===== src/rtl/exc_controller_pkg.sv =====
// Shared types and constants for the exception controller.
// States, event codes, PSR cause codes and the default interrupt-enable bit.
package exc_ctrl_pkg;

  typedef enum logic [1:0] {IDLE, ISSUE, DRAIN} state_t;

  typedef enum logic [2:0] {EV_NONE, EV_ILL, EV_TRAP, EV_IRQ, EV_RFI} event_t;

  // Cause codes the control registers load into the PSR for each event class
  localparam logic [3:0] CAUSE_ILL  = 4'b0011;
  localparam logic [3:0] CAUSE_TRAP = 4'b0101;
  localparam logic [3:0] CAUSE_IRQ  = 4'b1001;

  localparam int IE_BIT_DFLT = 4;

endpackage


===== src/rtl/exc_controller_irq_pending.sv =====
// IRQ pending collector and lowest-index priority encoder.
// EXC_IRQ_EDGE_EN: pending bits latch on a 0->1 edge of irq and hold until
// acked; otherwise pending simply follows the irq levels.
// clr is the registered ack vector, so a bit drops in its ack cycle.
module irq_pending #(
  parameter int N_IRQ = 4,
  parameter int ID_W  = $clog2(N_IRQ)
) (
`ifdef EXC_IRQ_EDGE_EN
  input  logic             clk,
  input  logic             rst,
`endif
  input  logic [N_IRQ-1:0] irq,
  input  logic [N_IRQ-1:0] clr,
  output logic             vld,
  output logic [ID_W-1:0]  idx
);

  logic [N_IRQ-1:0] pending;

`ifdef EXC_IRQ_EDGE_EN
  logic [N_IRQ-1:0] irq_q;
  logic [N_IRQ-1:0] pend_q;

  // A rising edge in the current cycle counts immediately so acceptance
  // latency matches the level-sensitive build.
  assign pending = (pend_q | (irq & ~irq_q)) & ~clr;

  // Track previous irq levels and hold latched requests until acked
  always_ff @(posedge clk) begin
    if (!rst) begin
      irq_q  <= '0;
      pend_q <= '0;
    end else begin
      irq_q  <= irq;
      pend_q <= pending;
    end
  end
`else
  assign pending = irq & ~clr;
`endif

  // Lowest set index wins
  always_comb begin
    idx = '0;
    for (int i = N_IRQ-1; i >= 0; i--)
      if (pending[i]) idx = ID_W'(i);
    vld = |pending;
  end

endmodule


===== src/rtl/exc_controller.sv =====
// Exception sequencer for the 16-bit core: arbitrates illegal/trap/IRQ/rfi
// at instruction boundaries, emits one registered event pulse, then holds
// flush for DRAIN_CYCLES more cycles before accepting again.
// Optional: EXC_IRQ_EDGE_EN selects edge-latched IRQ pending bits.
module exc_controller
  import exc_ctrl_pkg::*;
#(
  parameter int N_IRQ        = 4,
  parameter int ID_W         = $clog2(N_IRQ),
  parameter int DRAIN_CYCLES = 2,
  parameter int IE_BIT       = IE_BIT_DFLT
) (
  input  logic             clk,
  input  logic             rst,
  input  logic             inst_valid,
  input  logic             ill_req,
  input  logic             trap_req,
  input  logic             rfi_req,
  input  logic [N_IRQ-1:0] irq,
  input  logic [15:0]      psr_in,
  output logic             ill_inst,
  output logic             trap,
  output logic             ir,
  output logic             rfi,
  output logic             flush,
  output logic             busy,
  output logic [ID_W-1:0]  irq_id,
  output logic [N_IRQ-1:0] irq_ack
);

  localparam int CNT_W = $clog2(DRAIN_CYCLES + 2);

  state_t            state;
  event_t            ev;
  logic [CNT_W-1:0]  cnt;
  logic              irq_en;
  logic              p_vld;
  logic [ID_W-1:0]   p_idx;

  irq_pending #(.N_IRQ(N_IRQ), .ID_W(ID_W)) u_pend (
`ifdef EXC_IRQ_EDGE_EN
    .clk (clk),
    .rst (rst),
`endif
    .irq (irq),
    .clr (irq_ack),
    .vld (p_vld),
    .idx (p_idx)
  );

  // Bit 0 of the PSR marks "inside a handler": no nesting of interrupts
  assign irq_en = psr_in[IE_BIT] & ~psr_in[0];

  // Fixed-priority pick of the event offered this cycle
  always_comb begin
    ev = EV_NONE;
    if (inst_valid) begin
      if (ill_req)             ev = EV_ILL;
      else if (trap_req)       ev = EV_TRAP;
      else if (irq_en && p_vld) ev = EV_IRQ;
      else if (rfi_req)        ev = EV_RFI;
    end
  end

  // Sequencer FSM with all outputs registered
  always_ff @(posedge clk) begin
    if (!rst) begin
      state    <= IDLE;
      cnt      <= '0;
      ill_inst <= 1'b0;
      trap     <= 1'b0;
      ir       <= 1'b0;
      rfi      <= 1'b0;
      flush    <= 1'b0;
      busy     <= 1'b0;
      irq_id   <= '0;
      irq_ack  <= '0;
    end else begin
      ill_inst <= 1'b0;
      trap     <= 1'b0;
      ir       <= 1'b0;
      rfi      <= 1'b0;
      irq_ack  <= '0;
      case (state)
        IDLE: begin
          if (ev != EV_NONE) begin
            state    <= ISSUE;
            flush    <= 1'b1;
            busy     <= 1'b1;
            ill_inst <= (ev == EV_ILL);
            trap     <= (ev == EV_TRAP);
            ir       <= (ev == EV_IRQ);
            rfi      <= (ev == EV_RFI);
            if (ev == EV_IRQ) begin
              irq_ack <= N_IRQ'(1) << p_idx;
              irq_id  <= p_idx;
            end
          end
        end
        ISSUE: begin
          if (DRAIN_CYCLES > 0) begin
            state <= DRAIN;
            cnt   <= CNT_W'(DRAIN_CYCLES - 1);
          end else begin
            state <= IDLE;
            flush <= 1'b0;
            busy  <= 1'b0;
          end
        end
        DRAIN: begin
          if (cnt == '0) begin
            state <= IDLE;
            flush <= 1'b0;
            busy  <= 1'b0;
          end else begin
            cnt <= cnt - 1'b1;
          end
        end
        default: state <= IDLE;
      endcase
    end
  end

endmodule


===== config.mk =====
export PLATFORM = asap7
export DESIGN_NAME = exc_controller
export DESIGN_NICKNAME = d
export VERILOG_FILES = /design/src/rtl/exc_controller_pkg.sv /design/src/rtl/exc_controller_irq_pending.sv /design/src/rtl/exc_controller.sv
export SDC_FILE = /design/constraint.sdc
export NUM_CORES = 1
export LEC_CHECK = 0
export BUFFER_PORTS_ARGS = -buffer_cell BUFx4_ASAP7_75t_R
export CAP_MARGIN = 10
export CELL_PAD_IN_SITES_DETAIL_PLACEMENT = 1
export CELL_PAD_IN_SITES_GLOBAL_PLACEMENT = 1
export CORE_UTILIZATION = 36
export CORNER = BC
export DETAILED_ROUTE_END_ITERATION = 12
export GPL_TIMING_DRIVEN = 0
export PLACE_DENSITY = 0.89
export SYNTH_ARGS = -nofsm -noshare
export SYNTH_HDL_FRONTEND = slang
export SYNTH_SLANG_ARGS = --single-unit

===== constraint.sdc =====
# times in ps, capacitances in fF
create_clock -name clk -period 410 [get_ports clk]
set_input_delay 41 -clock clk [delete_from_list [all_inputs] [get_ports clk]]
set_output_delay 41 -clock clk [all_outputs]
set_load 1 [all_outputs]

==> flow_summary.toml, run 1 <==
[power]
p_sw_uw = 27.79
p_seq_frac = 0.480
peakVddDrop_uv = 2886
p_int_uw = 93.82
power_density_mw_per_mm2 = 9047
p_clk_frac = 0.370
power_leakage_uw = 0.008193
combinationalPowerShare = 0.150
switching_share = 0.2285

[clock_network]
cts_hold_buf = 0
cts_buffers = 3
clk_pin_slew_ps = 21
htree_num_levels = 1
clock_latency_ps = 32
cts_buffer_depth = 2
root_buffer = "BUFx2"
post-cts-setup-buffer-count = 0
cts_resized = 0
cts_sinks = 15
cts_tree = "done"

[cells_and_area]
diodes = 0
nNetsFinal = 132
syn2layout_area_growth_pct = 40.12
multiInputGateArea_um2 = 4.272
area.sequential_um2 = 4.374
drive_above_1_share = 0.4190
fill_cells = 182

[min_path]
hp-class = "input port to flop"
min_from = "trap_req"

[die]
die_w_um = 7.162
io-pin-count = 38
die-area_um2 = 51.29
initial_core_util = 0.3848
core_area_um2 = 24.93
rows = 18
die_h_um = 7.162

[drt]
viasPerCell = 5.213
wl_per_cell_um = 1.305
ant_nets = 0
dr_wl_m4_um = 16
drt-pass1-iter-count = 2
num_vias = 735
finalWirelength_um = 184
m2_length_um = 66
drc = 0
dr_wl_m3_um = 90
initialDrtViolationCount = 8

[setup_path]
cp.arrival_ps = 191
cp-startpoint = "state[1]"
r2r_start = "state[1]"
ff2ff_setup_slack_ps = 247
path_max_fanout = 7
worst_setup_path_end_kind = "flop"
cp.required_ps = 438
critPathLaunchType = "flop"
path_class = "flop to flop"

[global_routing]
busiest_layer = "M3"
grt_start_max_net_pins = 10
grtUsagem3 = 0.1031
grt_pass1_vias = 796
grt_use_m2 = 0.08506
grt_usage = 0.04991
grt_pass1_wl_um = 318
grt-ovfl-total = 0
grt_use_m4 = 0.02895

[synth]
syn_area_um2 = 9.594
ys_ff_latch = 15
async_flop_share = 0
synth.most_common_cell = "INVx1"
synth.top_cells.by_area = "DFFHQNx1, INVx1, AND3x1"
syn-num-nets = 104
synthCells = 78
synthFlopType = "DFFHQNx1"
netlist.area_leader.share = 0.4559
ys_types = 20
yosysTopAreaCell = "DFFHQNx1"
synth-seq-area-share = 0.4559
ys_top_cells_by_count = "INVx1, DFFHQNx1, AND3x1, AND2x2, NAND2x1"
synth_area_per_cell_um2 = 0.1230
ys_warn_count = 1

[sta]
finalMaxSlewViolations = 0
grt_setup_unrepaired = "no"
tightest_slew_ps = 42.01
timing.final.crit_share = 0.3973
setup_viol = 0
hold_viol_final = 0
fin_ws_ps = 247.1
fmax_mhz = 6139
fin_skew_ps = 2.771
tns_ps = 0
maxSlewHeadroom = 0.8687
period_minus_slack_ps = 162.9

[placed_design]
dp_hpwl_um = 157.3
gp_routability_congestion = 0.4800
pre_cts_ws_ps = 238.9
port_buffers = 23

[status]
status = "finished clean"

[flow_run]
cap_violations = 0
[stage by stage]
| stage | utilization | hold slack [ps] | instance area, um2 | instances | total power, uW |
|---|---|---|---|---|---|
| after global routing | 0.5392 | 21.36 | 13.44 | 141 | 124.6 |
| after detailed placement | 0.5211 | 40.92 | 12.99 | 137 | 78.89 |
| final | 0.5392 | 23.21 | 13.44 | 141 | 121.6 |
| after CTS | 0.5392 | 23.04 | 13.44 | 141 | 122.3 |
| after global placement | 0.5211 | 39.53 | 12.99 | 137 | 78.51 |
| after floorplan | - | 37.74 | 9.594 | 78 | 70.85 |
[power groups by stage]
stage                     Clock [uW]  Combinational [uW]  Sequential, uW
after detailed placement           0                18.2            60.6
after global routing            47.1                19.0            58.6
after CTS                       45.5                18.3            58.4
after floorplan                    0                10.4            60.4
after global placement             0                18.0            60.5
final                           45.0                18.2            58.4
[layer usage]
metal  part of all wire  vias to the layer above
M4                0.087                       12
M3                 0.49                       42
M1                    -                      310
M2                 0.36                      371
M5                0.054                        0
M6                    0                        0
M7                    0                        -
[final cells by class]
class / count / share of cell area
timing repair buffer: 23 / 0.1746
tap: 36 / 0.07809
clock buffer: 4 / 0.03362
buffer: 1 / 0.005423
multi-input combinational: 42 / 0.3178
sequential: 15 / 0.3254
inverter: 20 / 0.06508
[critical path: stages (launching register included)]
cell and delay [ps]:
DFFHQNx1 55, AND4x2 35, AND4x1 29, AND3x1 22, AND2x2 16
[flip-flops by register name, summed over array words and instances (netlist names)]
signal / cells
state: 2
cnt: 2
busy: 1
irq_id: 2
ill_inst: 1
rfi: 1
trap: 1
ir: 1
irq_ack: 4
[layout by cell type (no fill, tap or decap)]
| cell type | count |
|---|---|
| INVx1 | 20 |
| BUFx4 | 23 |
| OR2x2 | 1 |
| DFFHQNx1 | 15 |
| AND2x2 | 5 |
| OR3x1 | 2 |
| BUFx12 | 1 |
| AND4x1 | 4 |
| AND4x2 | 2 |
| NOR2x1 | 2 |
| OA211x2 | 3 |
| BUFx2 | 4 |
| AO32x1 | 1 |
| AO21x1 | 2 |
| OA21x2 | 3 |
| AND3x1 | 6 |
| MAJx2 | 1 |
| AOI21x1 | 2 |
| AO22x2 | 1 |
| AOI221x1 | 1 |
| NAND2x1 | 5 |
| AO22x1 | 1 |
[cell families after synthesis]
group | after synthesis | synth area share
AO/OA/AOI/OAI | 14 | 0.1733
adder cells (fa/ha/maj) | 1 | 0.01368
buffers and inverters | 21 | 0.09878
flip-flops | 15 | 0.4559
AND/OR/NAND/NOR | 27 | 0.2584
[final timing paths]
| check | end | cells past startpoint |
|---|---|---|
| min reg2reg | irq_id[1] | 1 |
| max | irq_ack[2] | 4 |
| max reg2reg | irq_ack[2] | 4 |
| min | trap | 2 |
No activity file was read; power rests on OpenSTA's default activity.
==> run 2: changes to the inputs <==
--- a/config.mk
+++ b/config.mk
@@ -5,15 +5,16 @@
 export SDC_FILE = /design/constraint.sdc
 export NUM_CORES = 1
 export LEC_CHECK = 0
+export ABC_AREA = 1
 export BUFFER_PORTS_ARGS = -buffer_cell BUFx4_ASAP7_75t_R
 export CAP_MARGIN = 10
 export CELL_PAD_IN_SITES_DETAIL_PLACEMENT = 1
 export CELL_PAD_IN_SITES_GLOBAL_PLACEMENT = 1
-export CORE_UTILIZATION = 36
+export CORE_UTILIZATION = 32
 export CORNER = BC
 export DETAILED_ROUTE_END_ITERATION = 12
 export GPL_TIMING_DRIVEN = 0
-export PLACE_DENSITY = 0.89
+export PLACE_DENSITY = 0.81
 export SYNTH_ARGS = -nofsm -noshare
 export SYNTH_HDL_FRONTEND = slang
 export SYNTH_SLANG_ARGS = --single-unit
==> constraint.sdc (replaced) <==
# times in ps, capacitances in fF
create_clock -name clk -period 140 [get_ports clk]
set_input_delay 14 -clock clk [delete_from_list [all_inputs] [get_ports clk]]
set_output_delay 14 -clock clk [all_outputs]
set_load 1 [all_outputs]
==> run 2 against run 1 <==
  * The flow now finishes with violations (setup timing)
  * Die area increased by 26%
  * Via count rose by 25%
  * Synthesized cell count rose by 32%
  * Clock skew down 1.0 ps
==> flow_summary.toml, run 2 <==
[cells_and_area]
final_common_cell = "INVx1"
largest_reg_flops = 4
top_register = "irq_ack"
instances_no_fill = 190
syn2layout_area_growth_pct = 45.55
diodes = 0
fin_util = 0.4750
nNetsFinal = 173
fill_cells = 253
drive_above_1_share = 0.4110
mostFrequentLayoutCells = "INVx1, BUFx4, DFFHQNx1"

[sta]
period_minus_slack_ps = 152.3
finalMaxSlewViolations = 0
tightest_slew_ps = 50.08
fin_ws_ps = -12.28
timing.final.crit_share = 1.088
maxSlewHeadroom = 0.8435
hold_viol_final = 0
setup_viol = 11
fin_hold_ws_ps = 8.991
grt_setup_unrepaired = "yes"
fin_skew_ps = 1.724
fmax_mhz = 6567

[clock_network]
cts_buffers = 3
cts_buffer_depth = 2
cts_sinks = 15
root_buffer = "BUFx2"
cts_tree = "done"
clock_latency_ps = 32
htree_num_levels = 1
clk_pin_slew_ps = 19

[power]
power_density_mw_per_mm2 = 20650
power_leakage_uw = 0.01037
peakVddDrop_uv = 4205

[die]
die_w_um = 8.026
die_h_um = 8.026
io-pin-count = 38
rows = 22
die-area_um2 = 64.42
core_area_um2 = 35.60
initial_core_util = 0.3264

[synth]
ys_ff_latch = 15
ys_types = 18
syn-num-nets = 129
synth.most_common_cell = "INVx1"
netlist.area_leader.share = 0.3764
yosysTopAreaCell = "DFFHQNx1"
ys_top_cells_by_count = "INVx1, DFFHQNx1, NOR2x1, NAND2x1, AND3x1"
ys_warn_count = 1
async_flop_share = 0
synth.top_cells.by_area = "DFFHQNx1, INVx1, NOR2x1"
synth-seq-area-share = 0.3764
synth_area_per_cell_um2 = 0.1128
syn_area_um2 = 11.62
synthCells = 103
synthFlopType = "DFFHQNx1"

[status]
status = "finished, violations left"
violations = "setup timing"

[global_routing]
grt_pass1_wl_um = 379
grt_pass1_vias = 932
grt_start_max_net_pins = 9
grt_usage = 0.04534
grt-ovfl-total = 0

[drt]
initialDrtViolationCount = 15
drt-pass1-iter-count = 2
wl_per_cell_um = 1.179
finalWirelength_um = 224
viasPerCell = 4.832
ant_nets = 0
drc = 0
num_vias = 918

[setup_path]
path_class = "flop to flop"
path_max_fanout = 8
worst_setup_path_end_kind = "flop"
critPathLaunchType = "flop"
r2r_start = "irq_ack[3]"
cp-startpoint = "irq_ack[3]"
cp.arrival_ps = 184
cp.required_ps = 172

[min_path]
min_from = "rfi_req"
hp-class = "input port to flop"

[flow_run]
cap_violations = 0

[placed_design]
gp_routability_congestion = 0.4701
dp_hpwl_um = 183.3
port_buffers = 23
dpl.cell_count = 170
pre_cts_ws_ps = -31.38
## run 2: logic make-up after synthesis
| group | after synthesis | synth area share |
|---|---|---|
| AOI/OAI and AO/OA | 23 | 0.2334 |
| buffers and inverters | 33 | 0.1305 |
| DFF | 15 | 0.3764 |
| and+or+nand+nor | 32 | 0.2597 |
## run 2: worst max-delay path: stages, from the launching register on
cell      delay (ps)
DFFHQNx1          46
AOI22x1           19
AOI21x1           17
AOI21x1           12
AOI21x1           22
NAND3x1           25
NOR2x1            10
## run 2: layout make-up
cell class	count	area, um2	area share
sequential	15	4.389	0.2595
timing repair buffer	39	3.689	0.2181
buffer	1	0.07290	0.004310
inverter	32	1.458	0.08621
tap	44	1.283	0.07586
clock buffer	4	0.2916	0.01724
multi-input combinational	55	5.730	0.3388
## run 2: stage by stage
step                      TNS, ps  total power [uW]  area, um2
after global routing       -177.8             359.9      16.91
after floorplan            -79.24             226.2      11.63
after global placement     -173.3             251.4      15.27
final                      -105.6             349.2      16.91
after detailed placement   -195.8             252.9      15.27
after CTS                  -164.9             346.4      16.40
## run 2: final timing paths
path                                   end  slack [ps]  cells after the start
worst max-delay path            irq_ack[2]         -12                      6
worst min-delay path                   rfi           9                      3
worst max register to register  irq_ack[2]         -12                      6
worst min register to register      cnt[1]          39                      1
## run 2: what timing repair did
action	CTS	global route
setup buffers	7	5
pin swaps	16	13
hold buffers	3	1
endpoints found under the setup margin	13	13
endpoints found under the hold margin	2	1
resized for setup	1	0
## run 2: per-layer routing
layer  wire [um]  vias to the layer above  track usage
M2            85                      461      0.08428
M5            13                        0      0.02908
M4            15                       18      0.01322
M6             0                        0            0
M1             -                      400            -
M3           109                       39      0.09482
M7             0                        -            0
## run 2: power by group
group,internal (uW),switching (uW),leakage (uW)
Combinational,43.6,43.8,0.00769
Sequential,168,3.42,0.00250
Clock,38.1,52.1,0.000174
